`src/rtl/ss_pkg.sv`:
```
// Shared constants and types for the 7-segment scan controller.
package ss_pkg;

  localparam logic [7:0] SEG_BLANK = 8'hFF;

  typedef enum logic {BLANK, ON} phase_e;

  // Active-low anodes: all n digits off.
  function automatic logic [7:0] an_all_off(input int n);
    return 8'((32'd1 << n) - 32'd1);
  endfunction

endpackage

```
`src/rtl/ss_scan_ctrl_if.sv`:
```
// Update handshake and display pins of the scan controller.
interface ss_scan_ctrl_if #(parameter int N_DIGITS = 4);

  logic                    upd_req;
  logic [4*N_DIGITS-1:0]   upd_data;
  logic [N_DIGITS-1:0]     upd_dp;
  logic [N_DIGITS-1:0]     upd_en;
  logic                    lzb_en;
  logic                    upd_ack;
  logic                    upd_pend;
  logic [7:0]              seg;
  logic [N_DIGITS-1:0]     an;

  modport master (
    output upd_req, upd_data, upd_dp, upd_en, lzb_en,
    input  upd_ack, upd_pend, seg, an
  );

  modport slave (
    input  upd_req, upd_data, upd_dp, upd_en, lzb_en,
    output upd_ack, upd_pend, seg, an
  );

endinterface

```
`src/rtl/ss_decoder.sv`:
```
// Hex nibble to active-low segments g..a (no decimal point).
module ss_decoder (
  input  logic [3:0] nib,
  output logic [6:0] seg_n
);

  always_comb begin
    seg_n = 7'h7F;
    case (nib)
      4'h0: seg_n = 7'h40;
      4'h1: seg_n = 7'h79;
      4'h2: seg_n = 7'h24;
      4'h3: seg_n = 7'h30;
      4'h4: seg_n = 7'h19;
      4'h5: seg_n = 7'h12;
      4'h6: seg_n = 7'h02;
      4'h7: seg_n = 7'h78;
      4'h8: seg_n = 7'h00;
      4'h9: seg_n = 7'h10;
      4'hA: seg_n = 7'h08;
      4'hB: seg_n = 7'h03;
      4'hC: seg_n = 7'h46;
      4'hD: seg_n = 7'h21;
      4'hE: seg_n = 7'h06;
      4'hF: seg_n = 7'h0E;
      default: seg_n = 7'h7F;
    endcase
  end

endmodule

```
`src/rtl/ss_scan_ctrl.sv`:
```
// Multiplexed common-anode 7-segment scanner with blanking between digits
// and frame-aligned application of new display data.
module ss_scan_ctrl
  import ss_pkg::*;
#(
  parameter int N_DIGITS  = 4,
  parameter int DIGIT_CYC = 50000,
  parameter int BLANK_CYC = 500
) (
  input  logic           clk,
  input  logic           rst_n,
  ss_scan_ctrl_if.slave  bus
);

  localparam int CNT_W = $clog2(DIGIT_CYC);
  localparam int IDX_W = (N_DIGITS > 1) ? $clog2(N_DIGITS) : 1;
  localparam logic [7:0]          AN_OFF8 = an_all_off(N_DIGITS);
  localparam logic [N_DIGITS-1:0] AN_OFF  = AN_OFF8[N_DIGITS-1:0];

  logic [CNT_W-1:0]      cnt_q, cnt_d;
  logic [IDX_W-1:0]      idx_q, idx_d;
  phase_e                phase_q, phase_d;
  logic [4*N_DIGITS-1:0] disp_data_q, disp_data_d, pend_data_q, pend_data_d;
  logic [N_DIGITS-1:0]   disp_dp_q, disp_dp_d, pend_dp_q, pend_dp_d;
  logic [N_DIGITS-1:0]   disp_en_q, disp_en_d, pend_en_q, pend_en_d;
  logic                  pend_q, pend_d, ack_q, ack_d;
  logic [N_DIGITS-1:0]   an_q, an_d;
  logic [7:0]            seg_q, seg_d;

  logic                  cnt_last, idx_last, frame_end, visible, seen_nz;
  logic [N_DIGITS-1:0]   lzb_mask;
  logic [3:0]            nib;
  logic [6:0]            dec_seg;

  ss_decoder u_dec (.nib(nib), .seg_n(dec_seg));

  assign nib = disp_data_q[{idx_q, 2'b00} +: 4];

  // Scan position; phase is registered alongside cnt so it always matches it.
  always_comb begin
    cnt_last  = (cnt_q == CNT_W'(DIGIT_CYC - 1));
    idx_last  = (idx_q == IDX_W'(N_DIGITS - 1));
    frame_end = cnt_last && idx_last;
    cnt_d     = cnt_last ? '0 : cnt_q + 1'b1;
    idx_d     = idx_q;
    if (cnt_last) idx_d = idx_last ? '0 : idx_q + 1'b1;
    phase_d   = (cnt_d < CNT_W'(BLANK_CYC)) ? BLANK : ON;
  end

  // Pending data moves to the display only at the frame wrap; a request in
  // that same cycle is captured after the transfer and waits a full frame.
  always_comb begin
    disp_data_d = disp_data_q;
    disp_dp_d   = disp_dp_q;
    disp_en_d   = disp_en_q;
    pend_data_d = pend_data_q;
    pend_dp_d   = pend_dp_q;
    pend_en_d   = pend_en_q;
    pend_d      = pend_q;
    ack_d       = 1'b0;
    if (frame_end && pend_q) begin
      disp_data_d = pend_data_q;
      disp_dp_d   = pend_dp_q;
      disp_en_d   = pend_en_q;
      pend_d      = 1'b0;
      ack_d       = 1'b1;
    end
    if (bus.upd_req) begin
      pend_data_d = bus.upd_data;
      pend_dp_d   = bus.upd_dp;
      pend_en_d   = bus.upd_en;
      pend_d      = 1'b1;
    end
  end

  // Leading zeros: a digit is blank when it and every digit above it are zero.
  always_comb begin
    lzb_mask = '0;
    seen_nz  = 1'b0;
    for (int i = N_DIGITS - 1; i >= 0; i--) begin
      seen_nz     = seen_nz | (disp_data_q[4*i +: 4] != 4'h0);
      lzb_mask[i] = bus.lzb_en && !seen_nz && (i != 0);
    end
  end

  always_comb begin
    visible = (phase_q == ON) && disp_en_q[idx_q] && !lzb_mask[idx_q];
    an_d    = AN_OFF;
    seg_d   = SEG_BLANK;
    if (visible) begin
      an_d[idx_q] = 1'b0;
      seg_d       = {~disp_dp_q[idx_q], dec_seg};
    end
  end

  always_ff @(posedge clk) begin
    if (!rst_n) begin
      cnt_q       <= '0;
      idx_q       <= '0;
      phase_q     <= BLANK;
      disp_data_q <= '0;
      disp_dp_q   <= '0;
      disp_en_q   <= '0;
      pend_data_q <= '0;
      pend_dp_q   <= '0;
      pend_en_q   <= '0;
      pend_q      <= 1'b0;
      ack_q       <= 1'b0;
      an_q        <= AN_OFF;
      seg_q       <= SEG_BLANK;
    end else begin
      cnt_q       <= cnt_d;
      idx_q       <= idx_d;
      phase_q     <= phase_d;
      disp_data_q <= disp_data_d;
      disp_dp_q   <= disp_dp_d;
      disp_en_q   <= disp_en_d;
      pend_data_q <= pend_data_d;
      pend_dp_q   <= pend_dp_d;
      pend_en_q   <= pend_en_d;
      pend_q      <= pend_d;
      ack_q       <= ack_d;
      an_q        <= an_d;
      seg_q       <= seg_d;
    end
  end

  assign bus.upd_ack  = ack_q;
  assign bus.upd_pend = pend_q;
  assign bus.an       = an_q;
  assign bus.seg      = seg_q;

endmodule

```
`src/flat_wrapper.sv`:
```
// flat-port wrapper written by rule: the top's interface ports become plain ports
module ss_scan_ctrl_flat import ss_pkg::*;
#(
  parameter int N_DIGITS  = 4,
  parameter int DIGIT_CYC = 50000,
  parameter int BLANK_CYC = 500
)
  (clk, rst_n, bus_upd_req, bus_upd_data, bus_upd_dp, bus_upd_en, bus_lzb_en, bus_upd_ack, bus_upd_pend, bus_seg, bus_an);
  ss_scan_ctrl_if #(.N_DIGITS(N_DIGITS)) bus_i ();
  input  logic clk;
  input  logic rst_n;
  input wire logic [$bits(bus_i.upd_req)-1:0] bus_upd_req;
  input wire logic [$bits(bus_i.upd_data)-1:0] bus_upd_data;
  input wire logic [$bits(bus_i.upd_dp)-1:0] bus_upd_dp;
  input wire logic [$bits(bus_i.upd_en)-1:0] bus_upd_en;
  input wire logic [$bits(bus_i.lzb_en)-1:0] bus_lzb_en;
  output wire logic [$bits(bus_i.upd_ack)-1:0] bus_upd_ack;
  output wire logic [$bits(bus_i.upd_pend)-1:0] bus_upd_pend;
  output wire logic [$bits(bus_i.seg)-1:0] bus_seg;
  output wire logic [$bits(bus_i.an)-1:0] bus_an;
  assign bus_i.upd_req = bus_upd_req;
  assign bus_i.upd_data = bus_upd_data;
  assign bus_i.upd_dp = bus_upd_dp;
  assign bus_i.upd_en = bus_upd_en;
  assign bus_i.lzb_en = bus_lzb_en;
  assign bus_upd_ack = bus_i.upd_ack;
  assign bus_upd_pend = bus_i.upd_pend;
  assign bus_seg = bus_i.seg;
  assign bus_an = bus_i.an;
  ss_scan_ctrl #(.N_DIGITS(N_DIGITS), .DIGIT_CYC(DIGIT_CYC), .BLANK_CYC(BLANK_CYC)) u_core (.clk(clk), .rst_n(rst_n), .bus(bus_i));
endmodule
```
`config.mk`:
```
export PLATFORM = ihp-sg13g2
export DESIGN_NAME = ss_scan_ctrl_flat
export DESIGN_NICKNAME = d
export VERILOG_FILES = /design/src/rtl/ss_pkg.sv /design/src/rtl/ss_scan_ctrl_if.sv /design/src/rtl/ss_decoder.sv /design/src/rtl/ss_scan_ctrl.sv /design/src/flat_wrapper.sv
export SDC_FILE = /design/constraint.sdc
export NUM_CORES = 1
export LEC_CHECK = 0
export BUFFER_PORTS_ARGS = -buffer_cell sg13g2_buf_2
export CAP_MARGIN = 20
export CORE_ASPECT_RATIO = 1.1
export CORE_UTILIZATION = 58
export DETAILED_ROUTE_END_ITERATION = 10
export PLACE_DENSITY = 0.81
export SETUP_SLACK_MARGIN = 0.3
export SYNTH_ARGS = -nofsm -noshare
export SYNTH_HDL_FRONTEND = slang
export SYNTH_SLANG_ARGS = --single-unit
```
`constraint.sdc`:
```
create_clock -name clk -period 1.8 [get_ports clk]
set_input_delay 0.18 -clock clk [delete_from_list [all_inputs] [get_ports clk]]
set_output_delay 0.18 -clock clk [all_outputs]
set_load 0.03 [all_outputs]
```
`ihp-sg13g2_excerpts/config.mk`:
```
# Excerpt of ihp-sg13g2/config.mk
# The design's config.mk overrides what is set with ?=.
export DONT_USE_CELLS += \
sg13g2_lgcp_1 \
sg13g2_sighold \
sg13g2_slgcp_1 \
sg13g2_dfrbp_2
export MIN_ROUTING_LAYER    ?= Metal2
export MAX_ROUTING_LAYER    ?= Metal5
```
`ihp-sg13g2_excerpts/tech.lef`:
```
# Excerpt of ihp-sg13g2/lef/sg13g2_tech.lef
LAYER Metal2
  TYPE ROUTING ;
  DIRECTION VERTICAL ;
  PITCH 0.48 ;
  WIDTH 0.20 ;
END Metal2
LAYER Metal3
  TYPE ROUTING ;
  DIRECTION HORIZONTAL ;
  PITCH 0.42 ;
  WIDTH 0.20 ;
END Metal3
LAYER Metal4
  TYPE ROUTING ;
  DIRECTION VERTICAL ;
  PITCH 0.48 ;
  WIDTH 0.20 ;
END Metal4
LAYER Metal5
  TYPE ROUTING ;
  DIRECTION HORIZONTAL ;
  PITCH 0.42 ;
  WIDTH 0.20 ;
END Metal5
# Excerpt of ihp-sg13g2/lef/sg13g2_stdcell.lef
SITE CoreSite
  CLASS CORE ;
  SIZE 0.48 BY 3.78 ;
END CoreSite
```
`ihp-sg13g2_excerpts/setRC.tcl`:
```
# Excerpt of ihp-sg13g2/setRC.tcl
# Resistance in kohm and capacitance in pF, per um of wire. Final timing uses extracted values instead.
set_layer_rc -layer Metal2 -resistance 2.53519E-03 -capacitance 1.69121E-04
set_layer_rc -layer Metal3 -resistance 1.54329E-03 -capacitance 1.82832E-04
set_layer_rc -layer Metal4 -resistance 6.31424E-04 -capacitance 1.66454E-04
set_layer_rc -layer Metal5 -resistance 6.84051E-04 -capacitance 8.57431E-05
set_wire_rc -signal -resistance 2.07259E-03 -capacitance 1.73072E-04
set_wire_rc -clock -resistance 2.48603E-03 -capacitance 1.44812E-04
```
`ihp-sg13g2_excerpts/cells.lib`:
```
/* Parts of the Liberty data used for synthesis and timing (excerpt, values as in the source). It
   holds, for a selection of cell families, the type with the most total area after synthesis (run
   1). It also covers part of the worst setup path after synthesis (run 1). Delay tables are given
   for some arcs of that path. Everything else is left out. */
/* ihp-sg13g2/lib/sg13g2_stdcell_typ_1p20V_25C.lib */
library (sg13g2_stdcell_typ_1p20V_25C) {
  delay_model : table_lookup;
  capacitive_load_unit (1,pf);
  leakage_power_unit : "1pW";
  time_unit : "1ns";
  voltage_unit : "1V";
  input_threshold_pct_fall : 50;
  input_threshold_pct_rise : 50;
  nom_temperature : 25;
  nom_voltage : 1.2;
  output_threshold_pct_fall : 50;
  output_threshold_pct_rise : 50;
  slew_lower_threshold_pct_fall : 20;
  slew_lower_threshold_pct_rise : 20;
  slew_upper_threshold_pct_fall : 80;
  slew_upper_threshold_pct_rise : 80;
  operating_conditions (sg13g2_stdcell_typ_1p20V_25C) {
    process : 1;
    temperature : 25;
    voltage : 1.2;
  }
  lu_table_template (TIMING_DELAY_7x7ds1) {
    variable_1 : input_net_transition;
    variable_2 : total_output_net_capacitance;
  }
  cell (sg13g2_dfrbpq_1) {
    area : 48.9888;
    cell_leakage_power : 510.516;
    pin (Q) {
      direction : "output";
      function : "IQ";
      timing () {
        related_pin : "CLK";
        timing_sense : non_unate;
        timing_type : rising_edge;
        cell_fall (TIMING_DELAY_7x7ds1) {
          index_1 ("0.0186, 0.0966, 0.174, 0.3294, 0.6408, 1.263, 2.5074");
          index_2 ("0.001, 0.0234, 0.039, 0.0648, 0.108, 0.18, 0.3");
          values ( \
            "0.154285, 0.209118, 0.243731, 0.300859, 0.396453, 0.555453, 0.820278", \
            "0.191894, 0.246853, 0.281603, 0.338701, 0.434144, 0.593605, 0.857955", \
            "0.217177, 0.272107, 0.306819, 0.363899, 0.459339, 0.618299, 0.883161", \
            "0.253708, 0.308658, 0.343414, 0.400468, 0.495945, 0.654813, 0.919667", \
            "0.304544, 0.359502, 0.394272, 0.451322, 0.546755, 0.705678, 0.97054", \
            "0.373717, 0.428682, 0.463415, 0.520528, 0.615938, 0.774976, 1.03977", \
            "0.460282, 0.51517, 0.549932, 0.607023, 0.702482, 0.861511, 1.12629" \
          );
        }
      }
    }
    pin (CLK) {
      direction : "input";
      capacitance : 0.00276968;
    }
    pin (D) {
      direction : "input";
      capacitance : 0.00141962;
    }
    pin (RESET_B) {
      direction : "input";
      capacitance : 0.00508666;
    }
    ff (IQ,IQN) {
      clear : "RESET_B'";
      clocked_on : "CLK";
      next_state : "D";
    }
  }
  cell (sg13g2_mux2_1) {
    area : 18.144;
    cell_leakage_power : 246.339;
    pin (X) {
      direction : "output";
      function : "(!S*A0)+(S*A1)";
    }
    pin (A0) {
      direction : "input";
      capacitance : 0.00278055;
    }
    pin (A1) {
      direction : "input";
      capacitance : 0.00288461;
    }
    pin (S) {
      direction : "input";
      capacitance : 0.00505031;
    }
  }
  cell (sg13g2_nand2_1) {
    area : 7.2576;
    cell_leakage_power : 81.2456;
    pin (Y) {
      direction : "output";
      function : "!(A*B)";
    }
    pin (A) {
      direction : "input";
      capacitance : 0.00288593;
    }
    pin (B) {
      direction : "input";
      capacitance : 0.00297812;
    }
  }
  cell (sg13g2_nand4_1) {
    area : 10.8864;
    pin (Y) {
      direction : "output";
      function : "!(A*B*C*D)";
      timing () {
        related_pin : "C";
        timing_sense : negative_unate;
        timing_type : combinational;
        cell_fall (TIMING_DELAY_7x7ds1) {
          index_1 ("0.0186, 0.0966, 0.174, 0.3294, 0.6408, 1.263, 2.5074");
          index_2 ("0.001, 0.0234, 0.039, 0.0648, 0.108, 0.18, 0.3");
          values ( \
            "0.0791897, 0.257114, 0.379621, 0.581898, 0.920276, 1.48483, 2.42468", \
            "0.10484, 0.287102, 0.410026, 0.612881, 0.951772, 1.51633, 2.45636", \
            "0.122763, 0.31317, 0.436788, 0.639716, 0.978718, 1.5433, 2.48382", \
            "0.149237, 0.359991, 0.487556, 0.692292, 1.03187, 1.59691, 2.53813", \
            "0.184844, 0.43981, 0.57861, 0.793643, 1.13878, 1.70466, 2.64554", \
            "0.231357, 0.56474, 0.728882, 0.968928, 1.3381, 1.91894, 2.86522", \
            "0.305536, 0.750595, 0.96008, 1.24848, 1.67121, 2.30329, 3.28792" \
          );
        }
      }
    }
    pin (A) {
      direction : "input";
      capacitance : 0.00287103;
    }
    pin (B) {
      direction : "input";
      capacitance : 0.00301034;
    }
    pin (C) {
      direction : "input";
      capacitance : 0.00302907;
    }
    pin (D) {
      direction : "input";
      capacitance : 0.00299934;
    }
  }
}
```
; Word level (Yosys, flattened, before mapping)
; Memories as Yosys holds them, arrays and structs flattened. A register that Yosys moved wholly into a read port is not among the register bits.
; Index checks and enable logic that the tools add are counted.
[totals]
elab_cells = 58
rom_bits = 112
ff_bits = 81
output_inout_bits = 14
memories = 1
[mem_list]
columns = name, depth, width, rd, rd_clocked_by_memory_dff, wr, line_no
row1 = (no name shown), 16, 7, 1, 1, 0, ss_decoder.sv:9  ; case (nib)
[classes]
n_lt_le_gt_ge = 3
n_shift = 1
mux = 14
addsub = 2
n_eq_ne = 2
n_bitwise = 4
reduce_logical = 18
[op_table]
columns = cell, count
row1 = $add A16 B1 Y16 const B, 1
row2 = $eq A16 B16 Y1 const B, 1
row3 = $lt A16 B9 Y1 const B, 1
row4 = $mux W16, 1
row5 = $shiftx A16 B5 Y4, 1
row6 = $reduce_bool A4 Y1, 3
row7 = $logic_and A1 B1 Y1, 8
row8 = $mux W1, 8
row9 = $bmux W1 S2, 3
row10 = $logic_not A1 Y1, 5
row11 = $not A4 Y4, 1
row12 = $lt A2 B3 Y1 const B, 1
row13 = $add A2 B1 Y2 const B, 1
row14 = $demux W1 S2, 1
row15 = $eq A2 B2 Y1 const B, 1
row16 = $ge A2 B1 Y1 const B, 1
row17 = $mux W2, 1
row18 = $or A1 B1 Y1, 2
row19 = $reduce_and A2 Y1, 1
row20 = $reduce_bool A2 Y1, 1
row21 = $not A1 Y1, 1

; Logic depth before layout (Yosys ltp)
; Gate-level depths: netlist (run 1).
[depth]
ltp_word = 11
mapped_depth = 7
ltp_nobuf = 5

; By module
; A second synthesis (run 1) with hierarchy kept.
[unflattened]
cells_unflattened = 368
area_unflattened_um2 = 7072.5
[by_module_without_submodules]
columns = module, n_inst, area_per_inst_um2, cells_per_inst, seq_area_each_um2
row1 = ss_scan_ctrl, 1, 6667.9, 333, 3968.1
row2 = ss_decoder, 1, 404.6, 35, 0.0

; Least setup slack after synthesis (run 1)
; No wires, ideal clock.
[synth_path]
kind = register to register
from = register u_core.cnt_q[10]
to = register u_core.disp_data_q[12]
n_path_buf = 2
stages_incl_launch_ff = 8
t_arrival_ns = 1.172
path_slack_ns = 0.511
setup_ns = 0.117
cell_sequence = dfrbpq_1 -> or4_1 -> nor4_2 -> nand4_1 -> buf_4 -> buf_16 -> mux2_1 -> and2_1
[synth_between]
elab_chain_cells = 3
[synth_lines]
columns = item, line_no
row1 = from (decl), ss_scan_ctrl.sv:20  ; logic [CNT_W-1:0] cnt_q, cnt_d;
row2 = from (signal assigned), ss_scan_ctrl.sv:112  ; cnt_q <= cnt_d;
row3 = $eq A16 B16 Y1, ss_scan_ctrl.sv:41  ; cnt_last = (cnt_q == CNT_W'(DIGIT_CYC - 1));
row4 = $logic_and A1 B1 Y1, ss_scan_ctrl.sv:43  ; frame_end = cnt_last && idx_last;
row5 = $logic_and A1 B1 Y1, ss_scan_ctrl.sv:61  ; if (frame_end && pend_q) begin
row6 = to (signal assigned), ss_scan_ctrl.sv:115  ; disp_data_q <= disp_data_d;
row7 = to (decl), ss_scan_ctrl.sv:23  ; logic [4*N_DIGITS-1:0] disp_data_q, disp_data_d, pend_data_q, pend_data_d;
; No other way between the ends.
; A chain may end at the register's enable or synchronous reset.

; Worst setup path after layout (run 1)
[layout_path]
from = register u_core.idx_q[0]
to = register u_core.seg_q[3], in the netlist u_core.bus.seg[3]
[layout_between]
elab_chain_cells = 6
word_cells_on_any_way = 10
[layout_lines]
columns = item, line_no
row1 = from (decl), ss_scan_ctrl.sv:21  ; logic [IDX_W-1:0] idx_q, idx_d;
row2 = from (signal assigned), ss_scan_ctrl.sv:113  ; idx_q <= idx_d;
row3 = $bmux W1 S2, ss_scan_ctrl.sv:87  ; visible = (phase_q == ON) && disp_en_q[idx_q] && !lzb_mask[idx_q];
row4 = $mux W1 (implied by the code), ss_scan_ctrl.sv:87
row5 = $logic_and A1 B1 Y1 or $logic_not A1 Y1 (tied branches), ss_scan_ctrl.sv:87
row6 = $logic_and A1 B1 Y1, ss_scan_ctrl.sv:87
row7 = $reduce_and A2 Y1 (no line), --
row8 = $logic_not A1 Y1 (no line), --
row9 = to (decl), ss_scan_ctrl.sv:28  ; logic [7:0] seg_q, seg_d;
; Parallel ways exist; a longest one is shown, timed or not. The select of a mux whose other input is x is not followed.

; Use of the excerpt's cells after synthesis (run 1)
[synth_cells_by_type]
columns = cell, count, area_um2
row1 = dfrbpq_1, 81, 3968.1
row2 = mux2_1, 25, 453.6
row3 = nand2_1, 39, 283.0
row4 = nand4_1, 7, 76.2
row5 = other types (28), 210, 2231.7
row6 = all cells, 362, 7012.7

; Cell delays on the worst setup path before layout (run 1)
; No wires, ideal clock.
[synth_launch]
kind = register to register
launch_clock_arrival_ns = 0.0000
[synth_path_arcs]
columns = cell, pins, edge_in_out, in_slew_ns, output_load_pF, arc_delay_ns
row1 = dfrbpq_1, CLK -> Q, rise -> fall, 0.0000, 0.0188, 0.1888
row2 = or4_1, A -> X, fall -> fall, 0.0654, 0.0115, 0.2427
row3 = nor4_2, D -> Y, fall -> rise, 0.0691, 0.0152, 0.1646
row4 = nand4_1, C -> Y, rise -> fall, 0.1905, 0.0036, 0.1474
row5 = buf_4, A -> X, fall -> fall, 0.0992, 0.0535, 0.1377
row6 = buf_16, A -> X, fall -> fall, 0.0563, 0.0500, 0.0898
row7 = mux2_1, S -> X, fall -> rise, 0.0265, 0.0026, 0.1238
row8 = and2_1, B -> X, rise -> rise, 0.0315, 0.0014, 0.0772
[synth_path_end]
t_arrival_ns = 1.1722
t_required_ns = 1.6832
path_slack_ns = 0.5110

==> impl_results.md, run 1 <==
- First-pass GRT wire length: 18200 um
- Max IR drop VDD: 6.29 mV
- Final count of pins violating max slew: 0
- Die H: 150 um
- Crit share post-route: 78.7%
- FP Rows: 30
- Net Sw Power: 551 uW
- Well-Tap Cells: 0
- Core area: 11800 um2
- Worst-path clk slew: 0.03 ns
- Synth top area share: 56.6%
- Number of nets in the layout: 546
- Sequential share of the synthesized area: 56.6%
- Violated checks: fanout limit
- Setup crit start: u_core.idx_q[0]
- Hold Crit Class: in2reg
- Clk network pwr share: 31.3%
- Drt total wl: 11000 um
- Mean Syn Cell Area: 19.4 um2
- Antenna viol nets, final: 0
- Largest stage delay, worst path: 0.29 ns
- CTS max path bufs: 2
- CTS tree: built
- CP max FO: 8
- Synth top area cells: dfrbpq_1 (57%), mux2_1 (6.5%), nand2_1 (4.0%)
- Multi-input logic area: 2770 um2
- Initial antenna violation count: 0
- Synth unique cells: 32
- Setup ws final: 0.383 ns
- Yosys warnings: 2
- Top Ports: 42
- R2r setup slk: 0.38 ns
- First DRT Iteration DRCs: 185
- Commonest non-fill, non-tap cell in the layout: tiehi
- Internal Dissipation: 3.17 mW
- Share of post-route cells with drive strength above 1: 13.0%
- Number of synthesized register bits: 81
- Worst R2R End: u_core.bus.seg[3]
- Pre-Repair DR Iteration Count: 4
- CTS root buf: buf_4
- Skew final: 0.00263 ns
- Pins over their fanout limit: 1
- Power Total: 3.73 mW
- Sw Ratio: 14.8%
- Netlist Area Pre-Place: 7010 um2
- Cells after Synth: 362
- Reg2Reg Depth: 6
- Slew headroom: 88.7%
- Overflow after GRT: 0
- Largest net degree at the start of global routing: 17
- Worst Setup EP: u_core.bus.seg[3]
- Final Hold Fails: 0
- H-tree Lvls: 4
- Leading area contributor after synthesis: dfrbpq_1
- Average routed wire per standard cell: 20.6 um
- DRC: 0
- Gr usage total: 7.84%
- Slew @ Worst Pin: 0.283 ns
- Final Wtd Congestion: 0.489
- Port bufs: 41
- WP data arrival: 1.61 ns
- Vias in the first global route: 2856
- Seq pwr share: 65.7%
- RSZ-0062 raised after global routing: true
- Hold slack: 0.0227 ns
- Sum of negative setup slack: 0 ns
- Max Cap Viol: 0
- Logic pwr share: 3.0%
- Startpoint types: flop
- Place WS: 0.172 ns
- Lkg Pwr: 248 nW
- Area growth, synth to finish: 21.8%
- DIE AREA: 21000 um2
- Die width: 140 um
- R2r startpoint: u_core.idx_q[0]
- Fill cells: 539
- Non-Filler Cell Area, Final: 8540 um2
- Finished Layout Cells: 531
- Setup CP Type: reg2reg
- Post-Place Cells: 492
- Crit-path slowest cell: mux4_1
- Vias per inst: 5.37
- Dpl hpwl: 8450 um
- CTS sink cnt: 81
- ANT cells: 0
- Final Setup Violations: 0
- Pwr dens: 436 nW/um2
- Worst Path Required: 1.99 ns
- Initial Util: 59.4%
- Later-pin clock latency in the skew report: 0.33 ns
- Crit end category: flop
- CP Cell Sequence: buf_4 > mux4_1 > buf_1 > nor3_1 > nor3_1 > o21ai_1
- Min Tclk post-route: 1.42 ns
- Area post-placement: 7970 um2
- Reg area: 3970 um2
- Final core occ: 72.3%
- Num CTS Buffers: 17
- Status: complete, but fails checks
- Fmax: 706 MHz
- Most frequent cells in the layout: tiehi (81), dfrbpq_1 (80), buf_2 (42), nand2_1 (39), a21oi_1 (30)
- Most Frequent Cell on Critical Path: nor3_1
- DR vias: 2850
## layout make-up
class | instances | share of cell area, %
flip-flops and latches | 81 | 46.5
clock inverters | 15 | 0.956
tie cells | 81 | 6.88
repair buffers | 78 | 8.26
multi-input cells | 253 | 32.5
clock buffers | 17 | 4.59
inverters | 6 | 0.382
## power by group through the flow
stage | logic, mW | clock network, mW | registers [mW]
5_1_grt | 0.127 | 1.27 | 2.45
4_1_cts | 0.104 | 1.19 | 2.45
3_5_place_dp | 0.103 | 0 | 2.47
6_report | 0.110 | 1.17 | 2.45
2_1_floorplan | 0.0651 | 0 | 2.47
3_3_place_gp | 0.0997 | 0 | 2.47
## worst min-delay path by stage
| stage | startpoint | slack [ns] | cells after the start | endpoint |
|---|---|---|---|---|
| global placement | u_core.pend_dp_q[1] | 0.29 | 2 | u_core.pend_dp_q[1] |
| detailed placement | u_core.pend_data_q[4] | 0.30 | 2 | u_core.pend_data_q[4] |
| floorplan | u_core.pend_data_q[8] | 0.28 | 2 | u_core.pend_data_q[8] |
| finish | bus_upd_data[10] | 0.02 | 3 | u_core.pend_data_q[10] |
| global route | bus_upd_data[10] | 0.001 | 3 | u_core.pend_data_q[10] |
| CTS | bus_upd_data[10] | 0.008 | 3 | u_core.pend_data_q[10] |
## logic make-up after synthesis
family | Yosys count | synth area share (%)
compound gates | 39 | 5.30
flops | 81 | 56.6
mux | 31 | 9.73
other cells | 1 | 0.103
buf+inv | 27 | 3.86
simple gates | 166 | 20.9
xor+xnor | 17 | 3.52
## critical path, delay by kind of cell (launching register included)
kind | cells | cell delay, ns
AO/OA/AOI/OAI | 1 | 0.11
buffers and inverters | 2 | 0.33
AND/OR/NAND/NOR | 2 | 0.30
multiplexers | 1 | 0.29
flip-flops | 1 | 0.25
## repair_timing
item                                    in CTS  in global routing
gates resized for setup                      1                  2
hold buffers                                 0                  3
pin swaps                                    1                  1
setup buffers                                1                  3
endpoints found under the setup margin      25                 26
endpoints found under the hold margin        0                  3
## registers in the layout (all words and copies together) (netlist names)
| signal | cells |
|---|---|
| u_core.cnt_q | 16 |
| u_core.disp_data_q | 16 |
| u_core.pend_data_q | 16 |
| u_core.bus.seg | 8 |
| u_core.bus.an | 4 |
| u_core.disp_dp_q | 4 |
| u_core.disp_en_q | 4 |
| u_core.pend_dp_q | 4 |
| u_core.pend_en_q | 4 |
| u_core.idx_q | 2 |
| u_core.bus.upd_ack | 1 |
| u_core.bus.upd_pend | 1 |
| u_core.phase_q | 1 |
## synth_stat cells
master,number
dfrbpq_1,81
nand2_1,39
a21oi_1,30
nor2_1,28
and2_1,27
nand2b_1,26
mux2_1,25
buf_1,17
nand3_1,13
xor2_1,9
nor3_1,8
xnor2_1,8
nand4_1,7
inv_1,6
mux4_1,6
o21ai_1,5
nand3b_1,3
nor4_1,3
or3_1,3
a21o_1,2
a221oi_1,2
buf_16,2
nor4_2,2
or2_1,2
and3_1,1
and4_1,1
buf_2,1
buf_4,1
nor2_2,1
nor2b_1,1
or4_1,1
tiehi,1
## metal layers
metal | track usage, % | routed length, um
Metal3 | 9.52 | 3860
Metal2 | 23.7 | 6610
Metal5 | 0 | 17
Metal4 | 0.182 | 468
Note: power is estimated with default switching activity, not from simulation.
==> inputs of run 2 (changes only) <==
Clock period 1.8 ns to 1.5 ns, I/O delays scaled along.
==> run 2 against run 1 <==
The flow still finishes with violations (fanout limit); critical path type unchanged; hold slack worse by 0.021 ns; cell count up 11%; die area unchanged; final area up 9.4%; first-iteration DRC count up 42%; sequential cell count unchanged; routed wire length up 24%; combinational power up 61%.
==> impl_results.md, run 2 (synthesis results as in run 1) <==
- Largest net degree at the start of global routing: 17
- Lkg Pwr: 224 nW
- Gr usage total: 8.55%
- DIE AREA: 21000 um2
- Multi-input logic area: 2820 um2
- Commonest non-fill, non-tap cell in the layout: tiehi
- RSZ-0062 raised after global routing: true
- Hold slack: 0.00193 ns
- Biggest regs: u_core.cnt_q x16, u_core.disp_data_q x16, u_core.pend_data_q x16
- Fmax: 705 MHz
- Port bufs: 41
- Skew final: 0.00756 ns
- Reg2Reg Depth: 11
- Core area: 11800 um2
- R2r startpoint: u_core.cnt_q[15]
- Setup ws final: 0.0810 ns
- Worst Setup EP: u_core.bus.upd_pend
- Reg area: 3990 um2
- Metal3 Routed Length: 4620 um
- Setup crit start: u_core.cnt_q[15]
- Max Cap Viol: 0
- First DRT Iteration DRCs: 262
- Violated checks: fanout limit
- Place WS: 0.0584 ns
- Power Total: 4.56 mW
- DR vias: 3214
- Initial antenna violation count: 0
- Die H: 150 um
- Share of post-route cells with drive strength above 1: 17.8%
- Well-Tap Cells: 0
- Final Wtd Congestion: 0.465
- Max IR drop VDD: 4.96 mV
- Slew @ Worst Pin: 0.239 ns
- Final core occ: 79.1%
- Most frequent cells in the layout: tiehi (81), dfrbpq_1 (69), buf_1 (54), buf_2 (51), nand2_1 (38)
- Antenna viol nets, final: 0
- Area growth, synth to finish: 33.2%
- Crit share post-route: 94.6%
- Worst-path clk slew: 0.04 ns
- CTS tree: built
- WP data arrival: 1.65 ns
- Num CTS Buffers: 17
- Worst R2R End: u_core.bus.upd_pend
- Final Hold Fails: 0
- Startpoint types: flop
- Average routed wire per standard cell: 23.0 um
- CTS max path bufs: 2
- Metal2 WL: 8280 um
- Overflow after GRT: 0
- Pwr dens: 488 nW/um2
- Sum of negative setup slack: 0 ns
- Dpl hpwl: 8470 um
- H-tree Lvls: 4
- FP Rows: 30
- Pre-Repair DR Iteration Count: 4
- R2r setup slk: 0.08 ns
- Later-pin clock latency in the skew report: 0.34 ns
- Vias in the first global route: 3134
- DRC: 0
- Vias per inst: 5.44
- Status: complete, but fails checks
- ANT cells: 0
- First-pass GRT wire length: 20000 um
- Min Tclk post-route: 1.42 ns
- Drt total wl: 13600 um
- Hold Crit Class: in2reg
- CTS sink cnt: 81
- Setup CP Type: reg2reg
- Die width: 140 um
- Fill cells: 443
- Pins over their fanout limit: 1
- Initial Util: 59.4%
- Crit end category: flop
- Slew headroom: 90.5%
- CP max FO: 5
- Final Setup Violations: 0
- Top Ports: 42
- WL Metal4: 651 um
- CTS root buf: buf_4
- Worst Path Required: 1.73 ns
- Final count of pins violating max slew: 0
- Number of nets in the layout: 606
[run 2: stage by stage]
| stage | std cells | cell area, um2 |
|---|---|---|
| detailed placement | 496 | 8000 |
| finish | 591 | 9340 |
| floorplan | 442 | 7610 |
| CTS | 569 | 9080 |
| global route | 591 | 9340 |
| global placement | 496 | 8000 |
[run 2: metal layers]
metal	GRT usage (%)	part of all wire, %	vias to the layer above
Metal3	10.7	34	98
Metal5	0	0.21	-
Metal2	25.2	61	1451
Metal1	-	-	1662
Metal4	0.342	4.8	3
[run 2: power breakdown]
part	total, mW	switching (mW)	internal, mW
Combinational	0.177	0.0906	0.0866
Sequential	2.94	0.0191	2.92
Clock	1.44	0.606	0.835
[run 2: critical path, cell delays in order, from the launching register on]
cell and delay [ns]:
dfrbpq_2 0.22, nand4_1 0.18, buf_1 0.12, buf_1 0.08
buf_1 0.07, buf_1 0.08, buf_1 0.07, buf_1 0.08
nor3_1 0.11, nand3_1 0.15, a21oi_1 0.11, nor2_1 0.04
[run 2: area by class of cell]
type                    instances  share of cell area [%]
repair buffers                138                    15.4
flip-flops and latches         81                    42.7
clock inverters                15                   0.874
clock buffers                  17                    4.19
tie cells                      81                    6.29
multi-input cells             253                    30.2
inverters                       6                   0.350
[run 2: worst min-delay path by stage]
stage | start | end | cells after the start
finish | bus_upd_data[15] | u_core.pend_data_q[15] | 3
detailed placement | u_core.pend_dp_q[1] | u_core.pend_dp_q[1] | 2
global placement | u_core.pend_en_q[2] | u_core.pend_en_q[2] | 2
floorplan | bus_upd_data[8] | u_core.pend_data_q[8] | 2
global route | bus_upd_data[15] | u_core.pend_data_q[15] | 3
CTS | bus_upd_data[4] | u_core.pend_data_q[4] | 3
[run 2: what timing repair did]
| action | in CTS | in global routing |
|---|---|---|
| pin swaps | 6 | 15 |
| endpoints found under the hold margin | 22 | 0 |
| hold buffers | 22 | 0 |
| endpoints found under the setup margin | 35 | 45 |
| setup buffers | 19 | 22 |
| gates resized for setup | 17 | 21 |
==> inputs of run 3 (changes only) <==
Settings changed: CELL_PAD_IN_SITES_DETAIL_PLACEMENT set to 0, CELL_PAD_IN_SITES_GLOBAL_PLACEMENT set to 1, CORE_MARGIN set to 20, CORE_UTILIZATION 58 to 48, PLACE_DENSITY 0.81 to not set, PLACE_DENSITY_LB_ADDON set to 0.1.
==> run 3 against run 2 <==
The flow still finishes with violations (fanout limit); utilization is 13 points lower; cell count fell by 1.5%; hold slack improved by 0.014 ns; sequential share of layout area grew 0.62 points; routed wire length down 14%; clock power barely moved; clock skew down 0.0013 ns; combinational power down 7%; critical path type unchanged.
==> impl_results.md, run 3 (synthesis results as in run 1) <==
- ANT cells: 0
- Max IR drop VDD: 5.91 mV
- CP Cell Sequence: nand4_1 > nor4_2 > nand4_1 > buf_2 > buf_8 > mux2_1 > and2_1
- Metal2 Track Usage GR: 17.3%
- DRC: 0
- Sum of negative setup slack: 0 ns
- Antenna viol nets, final: 0
- Min Tclk post-route: 1.33 ns
- DR vias: 2978
- Cell family with the largest share of critical-path delay: simple AND/OR/NAND/NOR gates
- Initial antenna violation count: 0
- Well-Tap Cells: 0
- CTS tree: built
- Fmax: 749 MHz
- Die H: 167 um
- Vias in the first global route: 2928
- Num CTS Buffers: 17
- Pwr dens: 490 nW/um2
- Reg2Reg Depth: 7
- Vias per inst: 5.12
- Area growth, synth to finish: 31.3%
- Metal4 Use GR: 0%
- Most frequent cells in the layout: tiehi (81), dfrbpq_1 (69), buf_2 (51), buf_1 (49), nand2_1 (37)
- Final Setup Violations: 0
- CP max FO: 5
- Biggest regs: u_core.cnt_q x16, u_core.disp_data_q x16, u_core.pend_data_q x16
- Skew final: 0.00626 ns
- Final count of pins violating max slew: 0
- Pre-Repair DR Iteration Count: 4
- Hold endpoint: u_core.pend_data_q[3]
- Share of post-route cells with drive strength above 1: 16.8%
- RSZ-0062 raised after global routing: true
- Slew headroom: 91.7%
- Dpl hpwl: 8560 um
- First DRT Iteration DRCs: 121
- Gr usage total: 6.26%
- Average routed wire per standard cell: 20.0 um
- R2r setup slk: 0.17 ns
- Core area: 13900 um2
- Hold Crit Class: in2reg
- Pins over their fanout limit: 1
- Setup CP Type: reg2reg
- Number of nets in the layout: 597
- Crit end category: flop
- Hold path start: bus_upd_data[3]
- R2r startpoint: u_core.cnt_q[8]
- Violated checks: fanout limit
- Initial Util: 50.5%
- Final Hold Fails: 0
- Worst-path clk slew: 0.04 ns
- WHS Path Cells: 3
- Largest stage delay, worst path: 0.21 ns
- Metal3 usage: 8.67%
- Top Ports: 42
- Max Cap Viol: 0
- Most Frequent Cell on Critical Path: nand4_1
- Crit share post-route: 89.0%
- FP Rows: 32
- Largest net degree at the start of global routing: 17
- First-pass GRT wire length: 18400 um
- Startpoint types: flop
- WP data arrival: 1.55 ns
- Lkg Pwr: 350 nW
- Area post-placement: 8020 um2
- Drt total wl: 11700 um
- Worst Path Required: 1.72 ns
- Worst R2R End: u_core.disp_dp_q[2]
- Final Wtd Congestion: 0.481
- Status: complete, but fails checks
- Die width: 155 um
- Slew @ Worst Pin: 0.208 ns
- Commonest non-fill, non-tap cell in the layout: tiehi
- DIE AREA: 25900 um2
- H-tree Lvls: 4
- CTS sink cnt: 81
- Grt peak-use layer: Metal2
- Overflow after GRT: 0
- Buf/Inv on CP: 2
- CTS max path bufs: 2
- Later-pin clock latency in the skew report: 0.33 ns
- Crit-path slowest cell: nor4_2
- CTS root buf: buf_4
- Non-Filler Cell Area, Final: 9210 um2
- Port bufs: 41
## run 3: layout make-up
| cell class | instances | area (um2) |
|---|---|---|
| clock inverters | 15 | 81.6 |
| multi-input cells | 253 | 2800 |
| fillers | 662 | 4670 |
| clock buffers | 17 | 392 |
| inverters | 6 | 34.5 |
| flip-flops and latches | 81 | 3990 |
| tie cells | 81 | 588 |
| repair buffers | 129 | 1330 |
## run 3: metrics by stage
step	setup slack (ns)	instances	hold WS, ns	utilization (%)	total power, mW
finish	0.165	582	0.0155	66.4	4.51
global route	0.0665	582	0.00382	66.4	4.65
detailed placement	0.0820	498	0.301	57.8	3.09
global placement	0.140	498	0.300	57.8	3.09
CTS	0.189	566	0.00855	65.1	4.54
floorplan	0.225	442	0.256	-	3.04
## run 3: per-layer routing
layer	vias up	routed length, um
Metal2	1277	7140
Metal1	1651	-
Metal3	47	4330
Metal5	-	14
Metal4	3	174
## run 3: how the worst max path moves through the flow
| stage | start | endpoint | slack (ns) | depth (start not counted) |
|---|---|---|---|---|
| 6_report | u_core.cnt_q[8] | u_core.disp_dp_q[2] | 0.17 | 7 |
| 5_1_grt | u_core.cnt_q[8] | u_core.disp_data_q[4] | 0.07 | 7 |
| 4_1_cts | u_core.cnt_q[13] | u_core.disp_data_q[3] | 0.19 | 7 |
| 3_5_place_dp | u_core.cnt_q[15] | u_core.disp_data_q[0] | 0.08 | 7 |
| 3_3_place_gp | u_core.cnt_q[15] | u_core.disp_dp_q[3] | 0.14 | 7 |
| 2_1_floorplan | u_core.cnt_q[10] | u_core.disp_data_q[12] | 0.23 | 7 |
## run 3: what timing repair did
| action | 4_1_cts | 5_1_grt |
|---|---|---|
| gates resized for setup | 12 | 21 |
| hold buffers | 23 | 0 |
| pin swaps | 7 | 7 |
| endpoints found under the hold margin | 23 | 0 |
| setup endpoints to repair | 36 | 43 |
| setup buffers | 13 | 16 |
## run 3: power by group
group          switching (mW)  internal [mW]
clock network           0.577          0.834
logic                  0.0792         0.0845
registers              0.0183           2.92
## run 3: worst reg2reg max path: cells and delay by family, from the launching register on
family | cells | stage delay, ns
buffers and inverters | 2 | 0.22
DFF | 1 | 0.20
muxes | 1 | 0.13
and+or+nand+nor | 4 | 0.67
